[src/rtl/regfile_pkg.sv]
// Shared widths, constants and types for the register file.
// Latency: none (definitions only).
// Backpressure: none (definitions only).
package regfile_pkg;

    localparam int RADDR_WIDTH = 5;
    localparam int RDATA_WIDTH = 32;
    localparam int REG_NUM     = 32;

    localparam logic [RADDR_WIDTH-1:0] ZERO_REG      = '0;
    localparam logic [RDATA_WIDTH-1:0] ZERO          = '0;
    localparam logic                   WRITE_ENABLE  = 1'b1;
    localparam logic                   WRITE_DISABLE = 1'b0;

    typedef logic [RADDR_WIDTH-1:0] raddr_t;
    typedef logic [RDATA_WIDTH-1:0] rdata_t;
    // Whole storage as one packed vector so it can be handed to the read ports.
    typedef rdata_t [REG_NUM-1:0]   regs_t;

endpackage

[src/rtl/regfile_rport.sv]
// One combinational read port: address decode, enable, zero-register and
// optional write-first bypass (REGFILE_BYPASS_EN). Latency: 0 cycles.
// Backpressure: none; output is a pure function of current inputs.
//
// Ports: rst_i forces ZERO; re_i/raddr_i select the entry; regs_i is the
// storage; we_i/waddr_i/wdata_i are the in-flight write (bypass source);
// rdata_o is the read result.
module regfile_rport
    import regfile_pkg::*;
(
    input  logic   rst_i,
    input  logic   re_i,
    input  raddr_t raddr_i,
    input  regs_t  regs_i,
    input  logic   we_i,
    input  raddr_t waddr_i,
    input  rdata_t wdata_i,
    output rdata_t rdata_o
);

`ifdef REGFILE_BYPASS_EN
    // Write-first: a write landing on the address being read this cycle is
    // forwarded so decode sees the value write-back is about to commit.
    logic hit;
    assign hit = we_i && (waddr_i == raddr_i);
`else
    // Read-first: the in-flight write is invisible until the next cycle.
    logic hit;
    logic unused_wr;
    assign hit       = 1'b0;
    assign unused_wr = ^{we_i, waddr_i, wdata_i};
`endif

    always_comb begin
        rdata_o = ZERO;
        if (!rst_i && re_i && (raddr_i != ZERO_REG)) begin
`ifdef REGFILE_BYPASS_EN
            rdata_o = hit ? wdata_i : regs_i[raddr_i];
`else
            rdata_o = hit ? ZERO : regs_i[raddr_i];
`endif
        end
    end

endmodule

[src/rtl/regfile.sv]
// 32 x 32 register file, one write port, two independent read ports.
// Latency: reads 0 cycles (combinational); writes visible next cycle.
// Backpressure: none; one write per cycle, never stalls.
//
// Ports: clk_i, rst_i (sync, active-high, clears all entries);
// reg_we_i/reg_waddr_i/reg_wdata_i write-back; rsN_re_i/rsN_raddr_i/
// rsN_rdata_o read ports. Build option: REGFILE_BYPASS_EN selects
// write-first read-during-write (default is read-first).
module regfile
    import regfile_pkg::*;
(
    input  logic                   clk_i,
    input  logic                   rst_i,
    input  logic [RADDR_WIDTH-1:0] reg_waddr_i,
    input  logic                   reg_we_i,
    input  logic [RDATA_WIDTH-1:0] reg_wdata_i,
    input  logic                   rs1_re_i,
    input  logic [RADDR_WIDTH-1:0] rs1_raddr_i,
    output logic [RDATA_WIDTH-1:0] rs1_rdata_o,
    input  logic                   rs2_re_i,
    input  logic [RADDR_WIDTH-1:0] rs2_raddr_i,
    output logic [RDATA_WIDTH-1:0] rs2_rdata_o
);

    regs_t regs_q;
    regs_t regs_d;
    logic  wr_en;

    // Entry 0 is never a write target, so it stays ZERO from reset onwards.
    assign wr_en = (reg_we_i == WRITE_ENABLE) && (reg_waddr_i != ZERO_REG);

    always_comb begin
        regs_d = regs_q;
        if (wr_en) begin
            regs_d[reg_waddr_i] = reg_wdata_i;
        end
    end

    // Reset wins over a simultaneous write.
    always_ff @(posedge clk_i) begin
        if (rst_i) begin
            regs_q <= '0;
        end else begin
            regs_q <= regs_d;
        end
    end

    regfile_rport u_rport1 (
        .rst_i   (rst_i),
        .re_i    (rs1_re_i),
        .raddr_i (rs1_raddr_i),
        .regs_i  (regs_q),
        .we_i    (wr_en),
        .waddr_i (reg_waddr_i),
        .wdata_i (reg_wdata_i),
        .rdata_o (rs1_rdata_o)
    );

    regfile_rport u_rport2 (
        .rst_i   (rst_i),
        .re_i    (rs2_re_i),
        .raddr_i (rs2_raddr_i),
        .regs_i  (regs_q),
        .we_i    (wr_en),
        .waddr_i (reg_waddr_i),
        .wdata_i (reg_wdata_i),
        .rdata_o (rs2_rdata_o)
    );

endmodule

[config.mk]
export PLATFORM = asap7
export DESIGN_NAME = regfile
export DESIGN_NICKNAME = d
export VERILOG_FILES = /design/src/rtl/regfile_pkg.sv /design/src/rtl/regfile_rport.sv /design/src/rtl/regfile.sv
export SDC_FILE = /design/constraint.sdc
export NUM_CORES = 2
export LEC_CHECK = 0
export BUFFER_PORTS_ARGS = -buffer_cell BUFx2_ASAP7_75t_R
export CAP_MARGIN = 20
export CELL_PAD_IN_SITES_DETAIL_PLACEMENT = 0
export CELL_PAD_IN_SITES_GLOBAL_PLACEMENT = 2
export CORE_ASPECT_RATIO = 1.5
export CORE_MARGIN = 2.5
export CORE_UTILIZATION = 43
export CORNER = BC
export CTS_BUF_LIST = BUFx4_ASAP7_75t_R
export CTS_CLUSTER_DIAMETER = 30
export CTS_CLUSTER_SIZE = 25
export DETAILED_ROUTE_END_ITERATION = 10
export GPL_ROUTABILITY_DRIVEN = 0
export PLACE_DENSITY_LB_ADDON = 0.1
export RECOVER_POWER = 100
export SLEW_MARGIN = 20
export SYNTH_ARGS = -nofsm -noshare
export SYNTH_HDL_FRONTEND = slang
export SYNTH_SLANG_ARGS = --single-unit
[constraint.sdc]
# times in ps, capacitances in fF
create_clock -name clk_i -period 380 [get_ports clk_i]
set_clock_uncertainty 5 [all_clocks]
set_input_delay 76 -clock clk_i [delete_from_list [all_inputs] [get_ports clk_i]]
set_output_delay 76 -clock clk_i [all_outputs]
set_load 3 [all_outputs]
== Word level (Yosys, flattened, before mapping) ==
Cells that the tools add are included.

* Reduce and logical (&&, ||, !) cells: 10
* $lt $le $gt $ge: 4
* Muxes and demuxes: 9

{| class="wikitable"
|+ Operators with widths
! operator !! number
|-
| $bwmux W1024 || 1
|-
| $bmux W32 S5 || 2
|-
| $demux W32 S5 || 1
|-
| $mux W32 || 5
|-
| $lt A5 B6 Y1 const B || 3
|-
| $reduce_bool A5 Y1 || 3
|-
| $logic_and A1 B1 Y1 || 6
|-
| $ge A5 B1 Y1 const B || 1
|-
| $logic_not A1 Y1 || 1
|}

* Input bits: 52
* Output and inout port bits: 64
* Word-level logic and storage cells: 55
* Bits in registers: 1024

== Depth between registers and ports, before layout ==
* Depth after elaboration: 5
* Mapped depth: 10
* Mapped depth without buffers: 6

== Cells and area by module ==
From an unflattened synthesis, not the netlist that was laid out.

* Cells, all modules: 8008
* Area total of the unflattened synthesis: 919.094 µm²

{| class="wikitable"
|+ By module, submodules not included
! module !! area an instance (µm²) !! instances !! sequential area each (µm²) !! cells an instance
|-
| regfile || 587.574 || 1 || 289.267 || 4508
|-
| regfile_rport || 165.760 || 2 || 0.000 || 1750
|}

== Worst setup path before layout ==
Ideal clock, no wire load.

* Path type: input port to output port
* Start: in rs1_raddr_i[0]
* End: out rs1_rdata_o[17]
* Setup slack: 49.7 ps
* Data required time: 299.0 ps
* Cell stages on the path: 8
* Path buffers: 4
* Arrival time: 249.3 ps
* Cell sequence: BUFx6f -> BUFx6f -> BUFx4f -> BUFx2 -> OA211x2 -> OR4x1 -> AO222x2 -> OA211x2

* Cells in the longest elaborated chain, start to end: 3
* Elaborated cells between the ends (all ways): 5
* Classes of those cells: mux (3); reduce/logical (2)

{| class="wikitable"
|+ Ends and longest elaborated chain
! what !! line !! RTL
|-
| start, declared || regfile.sv:18 || <nowiki>input logic [RADDR_WIDTH-1:0] rs1_raddr_i,</nowiki>
|-
| $bmux W32 S5 / $reduce_bool A5 Y1 (equally long branches) || regfile_rport.sv:40, regfile_rport.sv:36 ||
|-
| $mux W32 (not written as such) / $logic_and A1 B1 Y1 (equally long branches) || regfile_rport.sv:40, regfile_rport.sv:36 ||
|-
| $mux W32 * || regfile_rport.sv:36 || <nowiki>if (!rst_i && re_i && (raddr_i != ZERO_REG)) begin</nowiki>
|-
| end, declared || regfile.sv:19 || <nowiki>output logic [RDATA_WIDTH-1:0] rs1_rdata_o,</nowiki>
|}

Every way passes the cells marked *; elsewhere a longest branch is shown, timed or not. The select of a mux whose other input is x is not followed.

== Final worst setup path ==
* Start: in rs1_raddr_i[0]
* End: out rs1_rdata_o[29]

Same word-level chain as after synthesis.

==> metrics.md <==
| Metric | Value |
|---|---|
| Mapped Cells | roughly 7.0k |
| Reg-to-reg slack, setup | around 260 ps |
| YS warnings | 1 |
| I/O pin cnt | approximately 120 |
| Sequential power share | 54.7% |
| Avg Cell Area, Syn | 0.122 um^2 |
| Vias per inst | 9.86 |
| Fillers | ~10k |
| M2 wire length | 11.8 mm |
| Part of the Yosys area used for sequential elements | between 30% and 40% |
| Peak Freq | 2540 MHz |
| Yosys top cell area share | 33.8% |
| Worst r2r src | regs_q[679]$_SDFFE_PP0P_ |
| Share of cells above drive strength 1 | 43.7% |
| Pin count of the biggest net entering global routing | 154 |
| Failing checks | capacitance limit, slew limit, setup timing |
| Peak fanout along the critical path | 9 |
| Total Wirelength | between 30 and 40 mm |
| Outcome | finished, violations left |
| Clock period minus worst slack | 393 ps |
| Die Height | slightly below 60 um |
| Num CTS Buffers | between 40 and 50 |
| Switching Share | between 30% and 40% |
| Core Area | 0.00198 mm^2 |
| Crit path cell chain | BUFx12f > BUFx12f > BUFx12f > OR3x1 > BUFx6f > BUFx12f > BUFx6f > OAI21x1 > OA21x2 > OR3x1 > OA211x2 > BUFx6f |
| Clock Path Buffers | 3 |
| P_leak | 671 nW |
| Register area | 289 um^2 |
| GRT Residual Overflow | 0 |
| Slew of the pin with the lowest slew margin | 443 ps |
| Final period util | 103% |
| Std-Cell Rows | 201 |
| Area leader, netlist | DFFHQNx1 |
| Hold Slack | 20.0 ps |
| Number of iterations in the first detailed-routing pass | 6 |
| Hold path cells | 2 |
| Diode count | 0 |
| Final core occ | 46.8% |
| Detailed placement HPWL | 22.0 mm |
| Initial core utilization | 43.4% |
| R2r endpoint | regs_q[679]$_SDFFE_PP0P_ |
| Logic pwr share | 23.9% |
| Slowest-stage cell, CP | OA211x2 |
| Most used cell, CP | BUFx12f |
| Pwr Density | approximately 8000 mW/mm^2 |
| Async S/R FF share, synth | 0% |
| CP max stage delay | 34 ps |
| Routed vias | approximately 76k |
| Hold EP | regs_q[547]$_SDFFE_PP0P_ |
| Post-route setup slack | -13.1 ps |
| Data arrival, critical path | approximately 310 ps |
| Crit end category | output port |
| P_int | 5.12 mW |
| Max IR drop VDD | 3350 uV |
| Number of flip-flops in the largest register | 992 |
| Number of DRC markers in iteration 0 | 1,931 |
| Vias in the first global route | 60.1k |
| Routed len/inst | approximately 4.4 um |
| Top Registers | regs_q: 992 flops |
| Worst rel slew slack | -38.3% |
| Clock slew at reported path FFs | 36 ps |
| Biggest register | regs_q |
| Highest metal used | M6 |
| Final-stage net count | 7,236 |
| Worst hold path type | input pin to register |
| Multi-input gate area | 489 um^2 |
| I/O Buffers | 115 |
| Req. time, crit path | roughly 300 ps |
| DRC | 0 |
| Slew Viols, Final | 285 |
| Most used DFF post-synth | DFFHQNx1 |
| Critical Path Source Type | input pin |
| Clock sink total | 992 |
| Clk Latency, worst-skew pair | 99 ps |
| Synth Net Count | 7,079 |
| Clock root buffer | BUFx4 |
| RSZ-0062 raised after global routing | yes |
| Clk pwr share | about a fifth |
| TritonCTS clock tree | done |
| Final Hold Viols | 0 |
| Setup violators final | between 40 and 50 |
| ANT nets after route | 0 |
| R2R depth | 4 |
| DR WL M3 | 17.4 mm |
| Distinct cell type count after synthesis | 30 |
| Number of max-cap violations | 1 |
| Die area | 0.00247 mm^2 |
| Synth area leaders | DFFHQNx1, OA211x2, NAND2x1 |
| Pre-CTS setup slack | -23.6 ps |
| Sw Pwr | 2.26 mW |
| H-tree Lvls | 2 |
| Total Routing Usage GR | about 15% |
| Area grow syn2layout | 8.03% |
| Die Width | just over 40 um |
| Mapped Area | 856 um^2 |
| Synthesis-stage register bit count | 992 |
| First-pass GRT wire length | ~45 mm |
| Total chip power | 7.39 mW |
| Crit path kind | input pin to output port |
| Min-delay src | reg_wdata_i[3] |
| Routed M4 length | roughly 4.2 mm |
-- cell families after synthesis --
logic type | synth area share [%]
flip-flops | 33.8
AND/OR/NAND/NOR | 21.2
AO/OA/AOI/OAI | 35.6
buffers and inverters | 9.34
-- power by group through the flow --
stage,combinational [mW],sequential [mW],clock [mW]
6_report,1.77,4.04,1.58
5_1_grt,1.80,4.04,1.66
4_1_cts,1.67,4.04,1.57
3_5_place_dp,1.59,4.19,0
3_3_place_gp,1.59,4.19,0
2_1_floorplan,1.21,4.19,0
-- worst max-delay path by stage --
stage	start	endpoint	slack (ps)	cells after the start
3_3_place_gp	rs1_raddr_i[0]	rs1_rdata_o[18]	-22	8
6_report	rs1_raddr_i[0]	rs1_rdata_o[29]	-13	12
5_1_grt	rs1_raddr_i[0]	rs1_rdata_o[29]	-17	12
3_5_place_dp	rs1_raddr_i[0]	rs1_rdata_o[18]	-24	8
4_1_cts	regs_q[551]$_SDFFE_PP0P_	rs1_rdata_o[7]	-10	7
2_1_floorplan	rs1_raddr_i[0]	rs1_rdata_o[17]	50	8
-- synthesized netlist by cell type (38+ instances only) --
master,n
AND3x1,79
OAI21x1,95
NAND2x1,1252
OR3x1,195
OA211x2,1528
DFFHQNx1,992
BUFx3,38
INVx1,388
NOR2x1,43
AND2x2,451
AOI22x1,148
BUFx2,772
OA21x2,82
AO21x1,760
-- metal layers --
metal | global-route usage [%] | vias up
M7 | 0 | -
M6 | 0 | 0
M5 | 2.15 | 8
M4 | 4.25 | 473
M3 | 33.8 | 6060
M2 | 34.1 | 44000
M1 | - | 25200
-- worst max-delay path: cells and delay by family --
family / cells / cell delay, ps
simple gates: 2 / 37
buf+inv: 7 / 111
compound gates: 3 / 58
-- timing repair --
action | CTS | global route
setup endpoints to repair | 62 | 64
setup buffers | 155 | 103
hold buffers | 0 | 0
pin swaps | 140 | 150
resized for setup | 197 | 190
gates cloned | 8 | 26
-- placed cells by master, fill, tap and decap left out, types with 3 or more instances in the layout --
cell type,instances
BUFx3,487
BUFx2,96
OA33x2,12
AO221x1,29
OR2x2,29
AO222x2,8
NOR2x1,40
NOR2x2,3
NAND2x2,8
BUFx4,56
AO32x1,37
BUFx6f,237
AND2x2,436
OA222x2,10
AND2x4,13
OR4x2,3
AOI221x1,27
NAND2x1,1244
INVx2,4
BUFx12f,73
OA21x2,82
AOI22x1,148
DFFHQNx1,991
OA211x2,1528
INVx1,385
AND3x2,7
OAI21x1,95
AND3x1,71
AO21x1,759
OR5x1,4
OR4x1,18
OR3x1,194
BUFx4f,29
-- layout make-up --
| class | instances | share of cell area (%) |
|---|---|---|
| Timing Repair Buffer | 937 | 11.8 |
| Tap cell | 503 | 1.59 |
| Inverter | 393 | 1.90 |
| Sequential cell | 992 | 31.3 |
| Clock inverter | 2 | 0.0410 |
| Timing Repair inverter | 1 | 0.00946 |
| Multi-Input combinational cell | 4814 | 52.9 |
| Clock buffer | 47 | 0.519 |
-- stage by stage --
| stage | instances | area, um^2 | setup TNS [ps] |
|---|---|---|---|
| after CTS | 7566 | 907 | -109 |
| after detailed placement | 7354 | 878 | -553 |
| after floorplan | 7027 | 856 | 0 |
| after global placement | 7354 | 878 | -611 |
| final | 7689 | 925 | -256 |
| after global routing | 7689 | 925 | -437 |
Power figures use the tool's default switching activity.
